--- config.mk ---
export PLATFORM = asap7
export DESIGN_NAME = cadence_meas
export DESIGN_NICKNAME = d
export VERILOG_FILES = /design/src/rtl/cadence_meas.sv
export SDC_FILE = /design/constraint.sdc
export NUM_CORES = 1
export LEC_CHECK = 0
export ABC_AREA = 1
export BUFFER_PORTS_ARGS = -buffer_cell BUFx2_ASAP7_75t_R
export CAP_MARGIN = 20
export CORE_UTILIZATION = 61
export CORNER = TC
export CTS_CLUSTER_DIAMETER = 50
export DETAILED_ROUTE_END_ITERATION = 8
export GPL_ROUTABILITY_DRIVEN = 0
export PLACE_DENSITY_LB_ADDON = 0.3
export SYNTH_ARGS = -nofsm -noshare
export SYNTH_HDL_FRONTEND = slang
export SYNTH_SLANG_ARGS = --single-unit
--- constraint.sdc ---
# times in ps, capacitances in fF
create_clock -name clk -period 540 [get_ports clk]
set_input_delay 54 -clock clk [delete_from_list [all_inputs] [get_ports clk]]
set_output_delay 54 -clock clk [all_outputs]
set_load 2 [all_outputs]
--- src/rtl/cadence_meas.sv ---
// cadence_meas: times the interval between filtered cadence rising edges,
// keeps a 4-sample moving average of the quantised period and flags when
// the rider has stopped pedalling.
module cadence_meas #(
    parameter bit FAST_SIM = 1'b1
) (
    input  logic       clk,
    input  logic       rst,
    input  logic       cadence_rise,
    output logic [7:0] cadence_per,
    output logic [7:0] cadence_avg,
    output logic       cadence_vld,
    output logic       not_pedaling
);

    localparam int unsigned TW = 24;
    localparam int unsigned PW = 8;
    localparam int unsigned SW = 10;
    localparam logic [TW-1:0] STALL = FAST_SIM ? TW'(8191) : TW'(24'hFF_FFFF);

    typedef enum logic [1:0] {
        ST_STOPPED = 2'd0,
        ST_FIRST   = 2'd1,
        ST_RUNNING = 2'd2
    } state_t;

    state_t          state_q;
    logic [TW-1:0]   timer_q;
    logic [PW-1:0]   hist_q [4];
    logic [SW-1:0]   sum_q;
    logic [1:0]      wptr_q;
    logic [PW-1:0]   per_q;
    logic [PW-1:0]   avg_q;
    logic            vld_q;
    logic            np_q;

    logic [PW-1:0]   p_d;
    logic [SW-1:0]   sum_d;
    logic            stall_d;
    logic            go_stop_d;

    // The timer reaches STALL on the same edge that the stall is declared,
    // so the stall is detected one count early; a coincident rise still wins.
    always_comb begin
        p_d       = FAST_SIM ? timer_q[12:5] : timer_q[23:16];
        sum_d     = sum_q - SW'(hist_q[wptr_q]) + SW'(p_d);
        stall_d   = (timer_q >= STALL - TW'(1));
        go_stop_d = (state_q != ST_STOPPED) && !cadence_rise && stall_d;
    end

    // Measurement FSM with interval timer, history and registered outputs.
    always_ff @(posedge clk) begin
        if (rst) begin
            state_q <= ST_STOPPED;
            timer_q <= '0;
            for (int i = 0; i < 4; i++) hist_q[i] <= '0;
            sum_q   <= '0;
            wptr_q  <= '0;
            per_q   <= 8'hFF;
            avg_q   <= 8'hFF;
            vld_q   <= 1'b0;
            np_q    <= 1'b1;
        end else begin
            vld_q <= 1'b0;
            if (go_stop_d) begin
                state_q <= ST_STOPPED;
                timer_q <= '0;
                for (int i = 0; i < 4; i++) hist_q[i] <= '0;
                sum_q   <= '0;
                wptr_q  <= '0;
                per_q   <= 8'hFF;
                avg_q   <= 8'hFF;
                np_q    <= 1'b1;
            end else begin
                case (state_q)
                    ST_STOPPED: begin
                        if (cadence_rise) begin
                            state_q <= ST_FIRST;
                            timer_q <= TW'(1);
                        end else begin
                            timer_q <= '0;
                        end
                    end
                    ST_FIRST: begin
                        if (cadence_rise) begin
                            // First full interval: preload the whole history.
                            for (int i = 0; i < 4; i++) hist_q[i] <= p_d;
                            sum_q   <= {p_d, 2'b00};
                            per_q   <= p_d;
                            avg_q   <= p_d;
                            vld_q   <= 1'b1;
                            np_q    <= 1'b0;
                            state_q <= ST_RUNNING;
                            timer_q <= TW'(1);
                        end else begin
                            timer_q <= (timer_q == STALL) ? STALL : timer_q + TW'(1);
                        end
                    end
                    ST_RUNNING: begin
                        if (cadence_rise) begin
                            hist_q[wptr_q] <= p_d;
                            wptr_q  <= wptr_q + 2'd1;
                            sum_q   <= sum_d;
                            per_q   <= p_d;
                            avg_q   <= sum_d[9:2];
                            vld_q   <= 1'b1;
                            np_q    <= 1'b0;
                            timer_q <= TW'(1);
                        end else begin
                            timer_q <= (timer_q == STALL) ? STALL : timer_q + TW'(1);
                        end
                    end
                    default: begin
                        state_q <= ST_STOPPED;
                        timer_q <= '0;
                    end
                endcase
            end
        end
    end

    assign cadence_per  = per_q;
    assign cadence_avg  = avg_q;
    assign cadence_vld  = vld_q;
    assign not_pedaling = np_q;

endmodule

# Word-level counts from Yosys, hierarchy flattened
# Memory sizes are Yosys's and may differ from the RTL's. A register that Yosys moved wholly into a read port is not among the register bits.
# Index checks and enable logic that the tools add are counted.
[word_totals] reg_bits=56 latchBits=0 ram_bits=32 mem_bits_ro=0 in_bits=3 n_memories=1
[op_classes] addsub=4 n_mul=0 n_div=0 magnitude_cmp=1 n_eq_ne=6 shifts=0 muxes=40 bitwise=10 reduce_logical=14
[memory_table] memory="hist_q" words=4 width=8 read_ports=1 rd_clocked_by_memory_dff=1 write_ports=4 line_no="29" rtl="logic [PW-1:0] hist_q [4];"
[ops] operator="8-bit two-way mux" count=11
[ops] operator="24-bit two-way mux" count=2
[ops] operator="24-bit one-hot mux with 2 select lines" count=1
[ops] operator="24-bit by 1-bit adder with 24-bit output (second input constant)" count=1
[ops] operator="24-bit by 13-bit equality test with 1-bit output (second input constant)" count=1
[ops] operator="24-bit by 13-bit >= comparator with 1-bit output (second input constant)" count=1
[ops] operator="10-bit two-way mux" count=2
[ops] operator="10-bit one-hot mux with 2 select lines" count=1
[ops] operator="1-bit two-way mux" count=16
[ops] operator="8-bit one-hot mux with 2 select lines" count=1
[ops] operator="10-bit by 8-bit adder with 10-bit output" count=1
[ops] operator="2-bit two-way mux" count=5
[ops] operator="10-bit by 8-bit subtractor with 10-bit output" count=1
[ops] operator="1-bit bitwise OR" count=8
[ops] operator="8-bit OR reduction" count=1
[ops] operator="2-bit != test (second input constant)" count=3
[ops] operator="2-bit one-hot mux with 3 select lines" count=1
[ops] operator="3-bit AND reduction" count=2
[ops] operator="2-bit AND reduction" count=2
[ops] operator="2-bit nonzero test" count=2
[ops] operator="2-bit OR reduction" count=2
[ops] operator="3-bit OR reduction" count=1
[ops] operator="2-bit by 1-bit adder with 2-bit output (second input constant)" count=1
[ops] operator="2-bit by 1-bit equality test with 1-bit output (second input constant)" count=1
[ops] operator="5 further kinds" count=7

# Depth between registers and ports, before layout
# Gate-level depths: netlist of the first run.
[depth] ltp_word=9 mapped_depth=16 ltp_nobuf=15

# Worst setup path before layout of the first run
# OpenSTA, ideal clock, no wires.
[synth_timing] path_kind="register to register" startpoint="register (tool-made name)" endpoint="register sum_q[8]" t_arrival_ps=456.1 t_required_ps=519.3 setup_slack_ps=63.2 stages_incl_launch_ff=17 n_path_buf=2 synth_period_minus_slack_ps=476.8 path_cell_list="DFFHQNx1 BUFx6f BUFx2 AO21x1 AO21x1 NAND2x1 FAx1 INVx1 FAx1 AND3x1 OA21x2 AOI21x1 NOR2x1 OA21x2 XOR2x2 AO21x1 AOI21x1"
[synth_lines] item="to (signal assigned)" line_no="88" rtl="sum_q <= {p_d, 2'b00};"
[synth_lines] item="to (signal assigned)" line_no="103" rtl="sum_q <= sum_d;"
[synth_lines] item="to (decl)" line_no="30" rtl="logic [SW-1:0] sum_q;"

==> summary.txt, run 1 <==
Outcome
  • Outcome: finished, final reports clean

Place
  • Dpl ws: 57.8 ps
  • Post-detailed-placement cell area: 67.2 µm²
  • Post-detail-place hpwl: 808 µm
  • PortBufs: 20
  • Placed insts: 584

Yosys
  • Post-synth top flop: DFFHQNx1
  • Synth Area per Inst: around 0.13 µm²
  • Post-Syn Area: 64.6 µm²
  • Syn Inst Count: 493
  • Ys async rst share: 0%
  • Seq cells post-synth: 90
  • Yosys warns: 1
  • Register area share after synthesis: 40.6%
  • Netlist cell types: 36

Global routing
  • Overall Global Routing Usage: 9.26%
  • Vias in the first global route: about 3,800
  • Global-route track usage on M2: 21.7%
  • Gr busiest metal: M2
  • First-pass GRT wire length: 1780 µm
  • M3 usage: 18.9%
  • Grt total ovfl: 0
  • M4 usage: under 10%
  • Largest net degree at the start of global routing: 26

Timing
  • Final setup viols: 0
  • Max-Slew Margin vs Limit: 40.7%
  • Worst-margin pin slew: about 190 ps
  • Setup WS post-layout: 43.0 ps
  • Final setup TNS: 0 ps
  • Final slew viol count: 0
  • Final Hold Fails: 0
  • RSZ-0062 raised after global routing: no
  • F_max: 2.01 GHz
  • Final min period: slightly below 500 ps
  • Period utilisation layout: 92.0%
  • Fin Clk Skew: 7.01 ps

Pwr
  • Leak: 64.8 nW
  • Worst vdd ir: 2280 µV
  • Power, Total: 0.000374 W
  • Pwr dens: about 5400 nW/µm²

Route
  • ANT nets after route: 0
  • Pre-antenna DRT Iters: 3
  • WL final: about 1100 µm
  • Vias: around 4,000
  • Drt drc: 0
  • 1st-iter DRT viols: 58
  • DR WL/cell: 1.81 µm
  • Vias per inst: 6.76

Worst setup path
  • Arr. time, crit path: around 550 ps
  • Crit path max fanout: 10
  • R2R Path End: sum_q[8]$_SDFFE_PP0P_
  • Crit start category: register
  • Flop-to-flop setup slack: between 40 and 50 ps
  • Worst r2r path cells: 15
  • CP endpoint kind: register
  • Crit path kind: register to register
  • Crit path required time: between 500 and 600 ps

Clock tree
  • Clk slew on worst S/H paths: 47 ps
  • Worst-skew pair later-pin latency: 71 ps
  • CTS buffer count: 9
  • CTS hold repair buffers: 0
  • H-tree depth: 3
  • Root buf cell: BUFx2
  • CTS Sinks: 90
  • Post-cts sizing count: 0
  • Post-CTS Setup Inserts: 0
  • CTS Buffer Depth: 2
  • CTS tree: done

Die
  • I/O Pins: 21
  • Die Wd: 12.3 µm
  • Num rows: 37
  • DIE AREA: 151 µm²
  • Starting Density: 63.0%
  • Die Ht: 12.3 µm
  • Core Area: 102 µm²

Final layout
  • Nets@finish: around 530
  • Cell area after layout: 69.0 µm²
  • Fill count: 499
  • Finished Layout Cells: 600
  • Most frequent cells in the layout: 90 x DFFHQNx1, 89 x INVx1, 43 x NAND2x1, 40 x AO21x1, 32 x AO22x2
  • N_diodes: 0
  • Area grow syn2layout: 6.77%
  • Share of cells above drive strength 1: 27.2%
  • Commonest non-fill, non-tap cell in the layout: DFFHQNx1

Run
  • Max cap viols: 0

Min path
  • Hold path cells: 3
  • Hold_sp: rst
  • Hold Path Sink: sum_q[1]$_SDFFE_PP0P_
  • Hold Path Class: primary input to register
[per-layer routing]
metal | vias to the layer above | wire, µm
M2 | 2210 | 422
M6 | 0 | 0
M7 | - | 0
M1 | 1616 | -
M4 | 27 | 97
M5 | 0 | 21
M3 | 201 | 544
[synth_stat cells, types with 2 or more instances]
library cell	count	area share [%]
AND2x2	11	1.5
AND3x1	18	2.4
OA22x2	2	0.45
OA211x2	2	0.36
BUFx3	2	0.27
XOR2x2	14	3.5
OA21x2	21	3.3
INVx1	89	6.0
OR2x2	6	0.81
BUFx6f	4	0.90
AOI21x1	23	4.2
OAI21x1	11	2.0
AND4x1	3	0.47
BUFx2	10	1.1
FAx1	8	2.5
NOR2x1	25	3.4
DFFHQNx1	90	41
XNOR2x2	5	1.2
NOR2x2	6	1.4
XOR2x1	2	0.54
AO21x1	40	5.4
NAND2x1	43	5.8
AO22x2	32	7.2
OR3x1	14	1.9
[layout make-up]
| type | instances | area (µm²) | area share, % |
|---|---|---|---|
| clock inverters | 5 | 0.744 | 1.08 |
| inverters | 92 | 4.23 | 6.13 |
| clock buffers | 11 | 0.977 | 1.42 |
| flip-flops and latches | 90 | 26.2 | 38.1 |
| multi-input cells | 293 | 32.3 | 46.9 |
| well taps | 74 | 2.16 | 3.13 |
| repair buffers | 24 | 1.81 | 2.62 |
| tie cells | 11 | 0.481 | 0.698 |
[flip-flops by register name, summed over array words and instances, names as in the netlist, 2 cells and up, named ones only]
name and cells:
sum_q 10, hist_q 32, cadence_per 8, state_q 2, cadence_avg 8, timer_q 24, wptr_q 2
[per-stage QoR]
step	hold WS (ps)	utilization, %
after global placement	65.2	65.6
after floorplan	62.9	-
after detailed placement	65.4	65.6
final	9.86	67.3
after global routing	7.00	67.3
after CTS	8.58	67.3
[kinds of logic (layout without fill, tap and decap cells)]
logic type,Yosys count,count (layout),synth area share (%)
flops,90,90,40.6
fa+ha+maj,8,8,2.53
simple gates,129,129,18.5
compound gates,135,135,23.8
buf+inv,109,132,9.26
other cells,1,11,0.0677
xor+xnor,21,21,5.26
[power breakdown]
part	internal, W	switching (W)	leakage, nW
sequential	0.000203	0.00000399	19.8
combinational	0.0000265	0.0000328	43.2
clock	0.0000342	0.0000736	1.74
[how the worst max path moves through the flow]
stage	endpoint	start	slack [ps]	cells after the start
6_report	sum_q[8]$_SDFFE_PP0P_	register	43	15
5_1_grt	sum_q[8]$_SDFFE_PP0P_	register	26	15
4_1_cts	sum_q[8]$_SDFFE_PP0P_	register	47	15
3_5_place_dp	sum_q[8]$_SDFFE_PP0P_	register	58	15
3_3_place_gp	sum_q[8]$_SDFFE_PP0P_	register	66	15
2_1_floorplan	sum_q[8]$_SDFFE_PP0P_	register	63	16
[critical path: stages, from the launching register on]
cell and delay, ps:
DFFHQNx1 95, INVx11 18, AO21x1 26, AO21x1 24, NAND2x1 17, FAx1 50, INVx1 28, FAx1 39
AND3x1 37, OA21x2 28, AOI21x1 14, NOR2x1 12, OA21x2 23, XOR2x2 26, AO21x1 27, AOI21x1 14
(Power assumes the default switching activity.)
==> inputs of run 2 (changes only) <==
--- a/config.mk
+++ b/config.mk
@@ -13,7 +13,7 @@
 export CTS_CLUSTER_DIAMETER = 50
 export DETAILED_ROUTE_END_ITERATION = 8
 export GPL_ROUTABILITY_DRIVEN = 0
-export PLACE_DENSITY_LB_ADDON = 0.3
+export PLACE_DENSITY_LB_ADDON = 0.2
 export SYNTH_ARGS = -nofsm -noshare
 export SYNTH_HDL_FRONTEND = slang
 export SYNTH_SLANG_ARGS = --single-unit
==> run 2 against run 1 <==
Compared with the run above: final area increased by 0.17%; register-to-register slack better by 3 ps; utilization grew 0.11 points; critical path type unchanged; critical endpoint unchanged; largest power group unchanged.
==> summary.txt, run 2 (same netlist as run 1, synthesis figures left out) <==
Route
  • Vias per inst: 6.71
  • M3 wire length: 568 µm
  • Drt drc: 0
  • Vias: 4,027
  • 1st-iter DRT viols: around 110
  • ANT nets after route: 0
  • WL final: 1100 µm
  • DR WL/cell: ~1.8 µm
  • Routed length on M4: 88 µm
  • Pre-antenna DRT Iters: 3
  • M2 Wirelength: 431 µm

Clock tree
  • Post-cts sizing count: 0
  • Worst-skew pair later-pin latency: 71 ps
  • CTS Buffer Depth: 2
  • Clk slew on worst S/H paths: 45 ps
  • CTS buffer count: 9
  • CTS tree: done
  • H-tree depth: 3
  • CTS hold repair buffers: 0
  • CTS Sinks: 90
  • Root buf cell: BUFx2
  • Post-CTS Setup Inserts: 0

Global routing
  • Grt total ovfl: 0
  • Largest net degree at the start of global routing: 22
  • Vias in the first global route: between 3,000 and 4,000
  • Overall Global Routing Usage: a little under a tenth
  • First-pass GRT wire length: 1790 µm

Timing
  • RSZ-0062 raised after global routing: no
  • Final Hold Fails: 0
  • Fin Clk Skew: about 8.0 ps
  • Final slew viol count: 0
  • Final min period: around 500 ps
  • Setup WS post-layout: about 46 ps
  • Max-Slew Margin vs Limit: 43.9%
  • Worst-margin pin slew: 180 ps
  • Period utilisation layout: 91.4%
  • Final setup viols: 0
  • Final hold slack: 14.5 ps
  • Final setup TNS: 0 ps
  • F_max: approximately 2.0 GHz

Die
  • Die Wd: 12.3 µm
  • DIE AREA: 151 µm²
  • Core Area: slightly above 100 µm²
  • I/O Pins: 21
  • Starting Density: 63.0%
  • Num rows: 37
  • Die Ht: 12.3 µm

Pwr
  • Flop pwr share: around 53%
  • Leak: 65.3 nW
  • Combinational power share: 15.2%
  • Sw Ratio: 27.4%
  • Worst vdd ir: between 2000 and 3000 µV
  • Internal power: 0.000282 W
  • Power, Total: 0.000389 W
  • P_sw: between 0.0001 and 0.00015 W
  • Clock Power Share: between 30% and 40%
  • Pwr dens: 5640 nW/µm²

Final layout
  • Fill count: 536
  • Biggest regs: hist_q x32, timer_q x24, sum_q x10
  • Largest reg by FF count: hist_q
  • Most frequent cells in the layout: 90 x DFFHQNx1, 89 x INVx1, 43 x NAND2x1, 40 x AO21x1, 32 x AO22x2
  • Share of cells above drive strength 1: 27.2%
  • Max reg flops: 32
  • N_diodes: 0
  • Commonest non-fill, non-tap cell in the layout: DFFHQNx1
  • Area grow syn2layout: 6.95%
  • Nets@finish: ~530

Outcome
  • Outcome: finished, final reports clean

Run
  • Max cap viols: 0

Worst setup path
  • Crit path max fanout: 10
  • Crit path kind: register to register
  • CP peak stage delay: between 90 and 100 ps
  • Critical path's top delay family: compound AO/OA/AOI/OAI gates
  • WP buf/inv: 2
  • Most common cell on crit path: AO21x1
  • Slowest CP cell: DFFHQNx1
  • Critical-path cell list: INVx11, AO21x1, AO21x1, NAND2x1, FAx1, INVx1, FAx1, AND3x1, OA21x2, AOI21x1, NOR2x1, OA21x2, XOR2x2, AO21x1, AOI21x1
  • CP endpoint kind: register
  • Crit path required time: ~590 ps
  • Arr. time, crit path: 547 ps
  • Crit start category: register

Place
  • Dpl ws: 56.7 ps
  • PortBufs: 20
  • Post-detail-place hpwl: 852 µm

Min path
  • Hold Path Class: primary input to register
  • Hold_sp: rst
## run 2: path summary, 6_finish.rpt
path | end | slack (ps) | cells after the start
setup / recovery | sum_q[8]$_SDFFE_PP0P_ | 46 | 15
hold / removal | sum_q[1]$_SDFFE_PP0P_ | 14 | 3
setup reg to reg | sum_q[8]$_SDFFE_PP0P_ | 46 | 15
hold reg to reg | hist_q[0][3]$_DFFE_PP_ | 63 | 2
## run 2: area by class of cell
type | count | area, µm² | share of cell area [%]
Multi-Input combinational cell | 293 | 32.3 | 46.8
Sequential cell | 90 | 26.2 | 38.0
Inverter | 92 | 4.23 | 6.12
Tap cell | 74 | 2.16 | 3.12
Timing Repair Buffer | 24 | 1.81 | 2.62
Clock buffer | 13 | 1.53 | 2.22
Tie cell | 11 | 0.481 | 0.696
Clock inverter | 3 | 0.306 | 0.443
## run 2: power groups by stage
stage / Combinational (W) / Sequential (W) / Clock, W
floorplan: 0.0000527 / 0.000215 / 0
finish: 0.0000593 / 0.000207 / 0.000123
global route: 0.0000622 / 0.000207 / 0.000129
detailed placement: 0.0000591 / 0.000216 / 0
global placement: 0.0000587 / 0.000216 / 0
CTS: 0.0000594 / 0.000207 / 0.000124
## run 2: through the flow
step | cells | utilization [%] | area [µm²]
after floorplan | 503 | - | 65.0
after global placement | 584 | 65.6 | 67.2
after detailed placement | 584 | 65.6 | 67.2
after CTS | 600 | 67.4 | 69.1
after global routing | 600 | 67.4 | 69.1
final | 600 | 67.4 | 69.1
## run 2: per-layer routing
| layer | track usage [%] | part of all wire, % | up-vias |
|---|---|---|---|
| M7 | 0 | 0 | - |
| M6 | 0 | 0 | 0 |
| M5 | 1.84 | 1.4 | 0 |
| M4 | 2.55 | 8.0 | 30 |
| M1 | - | - | 1617 |
| M3 | 20.0 | 51 | 169 |
| M2 | 21.0 | 39 | 2211 |
## run 2: worst min-delay path: stages
cell,delay (ps)
BUFx2,13
INVx1,16
AND3x1,21
==> inputs of run 3 (changes only) <==
--- a/config.mk
+++ b/config.mk
@@ -8,6 +8,7 @@
 export ABC_AREA = 1
 export BUFFER_PORTS_ARGS = -buffer_cell BUFx2_ASAP7_75t_R
 export CAP_MARGIN = 20
+export CORE_ASPECT_RATIO = 1.25
 export CORE_UTILIZATION = 61
 export CORNER = TC
 export CTS_CLUSTER_DIAMETER = 50
==> constraint.sdc (replaced) <==
# times in ps, capacitances in fF
create_clock -name clk -period 540 [get_ports clk]
set_input_delay 54 -clock clk [delete_from_list [all_inputs] [get_ports clk]]
set_output_delay 54 -clock clk [all_outputs]
set_load 0.5 [all_outputs]
==> run 3 against run 2 <==
Compared with the run above: die area grew 0.16%; via count shrank 0.30%; critical path depth is the same; utilization grew 0.073 points; final area grew 1.1%; sequential power is essentially flat; hold slack gained 5.5 ps; critical path type unchanged; critical endpoint unchanged.
==> summary.txt, run 3 (same netlist as run 1, synthesis figures left out) <==
Route
  • ANT nets after route: 0
  • WL final: 1110 µm
  • Vias per inst: between 6 and 7
  • Drt drc: 0
  • Vias: 4,015
  • DR WL/cell: 1.82 µm
  • Pre-antenna DRT Iters: 2
  • 1st-iter DRT viols: 130

Final layout
  • Nets@finish: about 530
  • Fill count: 550
  • Share of cells above drive strength 1: 27.2%
  • Area grow syn2layout: 8.10%
  • Commonest non-fill, non-tap cell in the layout: DFFHQNx1
  • Most frequent cells in the layout: 90 x DFFHQNx1, 89 x INVx1, 43 x NAND2x1, 40 x AO21x1, 32 x AO22x2
  • Fin util: 67.5%
  • Register Area: 26.2 µm²
  • N_diodes: 0
  • Multi-input gate area: 32.3 µm²
  • Max reg flops: 32
  • Largest reg by FF count: hist_q
  • Biggest regs: hist_q x32, timer_q x24, sum_q x10

Worst setup path
  • Crit start category: register
  • Crit path required time: between 500 and 600 ps
  • Slowest CP cell: DFFHQNx1
  • Most common cell on crit path: AO21x1
  • Critical path's top delay family: compound AO/OA/AOI/OAI gates
  • CP endpoint kind: register
  • Crit path max fanout: 10
  • Critical-path cell list: INVx11, AO21x1, AO21x1, NAND2x1, FAx1, INVx1, FAx1, AND3x1, OA21x2, AOI21x1, NOR2x1, OA21x2, XOR2x2, AO21x1, AOI21x1
  • Arr. time, crit path: 542 ps
  • WP buf/inv: 2
  • Crit path kind: register to register
  • Flop-to-flop setup slack: 51 ps
  • CP peak stage delay: roughly 90 ps

Clock tree
  • CTS tree: done
  • Post-CTS Setup Inserts: 0
  • Root buf cell: BUFx4
  • CTS Sinks: 90
  • Worst-skew pair later-pin latency: 67 ps
  • Post-cts sizing count: 0
  • CTS buffer count: 9
  • CTS Buffer Depth: 2
  • H-tree depth: 3
  • Clk slew on worst S/H paths: roughly 31 ps
  • CTS hold repair buffers: 0

Timing
  • RSZ-0062 raised after global routing: no
  • F_max: 2.05 GHz
  • Max-Slew Margin vs Limit: 31.3%
  • Final min period: 489 ps
  • Final slew viol count: 0
  • Period utilisation layout: between 90% and 100%
  • Final Hold Fails: 0
  • Setup WS post-layout: 51.3 ps
  • Fin Clk Skew: 5.27 ps
  • Final hold slack: between 15 and 20 ps
  • Worst-margin pin slew: 220 ps
  • Final setup TNS: 0 ps
  • Final setup viols: 0

Outcome
  • Outcome: finished, final reports clean

Die
  • Num rows: 42
  • Die Ht: around 14 µm
  • Die Wd: 11.2 µm
  • Core Area: 103 µm²
  • I/O Pins: 21
  • Starting Density: between 60% and 70%
  • DIE AREA: 151 µm²

Run
  • Max cap viols: 0

Global routing
  • Grt total ovfl: 0
  • Vias in the first global route: approximately 3,800
  • Largest net degree at the start of global routing: 24
  • Overall Global Routing Usage: 9.41%
  • First-pass GRT wire length: 1770 µm

Place
  • PortBufs: 20
  • Post-detail-place hpwl: ~820 µm
  • Dpl ws: around 56 ps

Pwr
  • Power, Total: 0.000401 W
  • Worst vdd ir: ~2700 µV
  • Leak: ~66 nW
  • Pwr dens: 5740 nW/µm²

Min path
  • Hold Path Class: primary input to register
-- run 3: cell types whose count changed in the layout (fill, tap and decap cells not counted) --
cell,before,now
BUFx2,29,20
BUFx4,0,9
INVx5,3,0
INVx6,0,3
BUFx10,1,0
BUFx4f,2,1
CKINVDCx5p33,0,1
INVx8,0,1
-- run 3: final cells by class --
| type | count | share of cell area [%] |
|---|---|---|
| multi-input combinational | 293 | 46.3 |
| sequential | 90 | 37.6 |
| inverter | 92 | 6.06 |
| tap | 84 | 3.51 |
| timing repair buffer | 24 | 2.59 |
| clock buffer | 11 | 2.11 |
| clock inverter | 5 | 1.17 |
| tie | 11 | 0.689 |
-- run 3: worst paths after layout --
kind | from | to | depth (start not counted)
min | rst | sum_q[1]$_SDFFE_PP0P_ | 3
max reg2reg | register | sum_q[8]$_SDFFE_PP0P_ | 15
max | register | sum_q[8]$_SDFFE_PP0P_ | 15
min reg2reg | hist_q[1][2]$_DFFE_PP_ | hist_q[1][2]$_DFFE_PP_ | 2
-- run 3: layer usage --
metal,GRT usage [%],vias to the layer above,wire length (µm)
M1,-,1616,-
M2,20.0,2209,422
M3,20.2,163,582
M4,2.80,27,79
M5,2.68,0,25
M6,0,0,0
M7,0,-,0
-- run 3: worst min-delay path: cells and delay by family --
| kind | cells | cell delay, ps |
|---|---|---|
| and+or+nand+nor | 1 | 21 |
| buffers and inverters | 2 | 29 |
-- run 3: power breakdown --
part           switching, W  internal, W  leakage, nW
clock             0.0000775    0.0000590         2.73
combinational     0.0000306    0.0000265         43.2
sequential       0.00000398     0.000203         19.8
total              0.000112     0.000289         65.7
-- run 3: metrics by stage --
step,cells,cell area [µm²]
3_5_place_dp,594,67.5
6_report,610,69.8
4_1_cts,610,69.8
2_1_floorplan,503,65.0
3_3_place_gp,594,67.5
5_1_grt,610,69.8
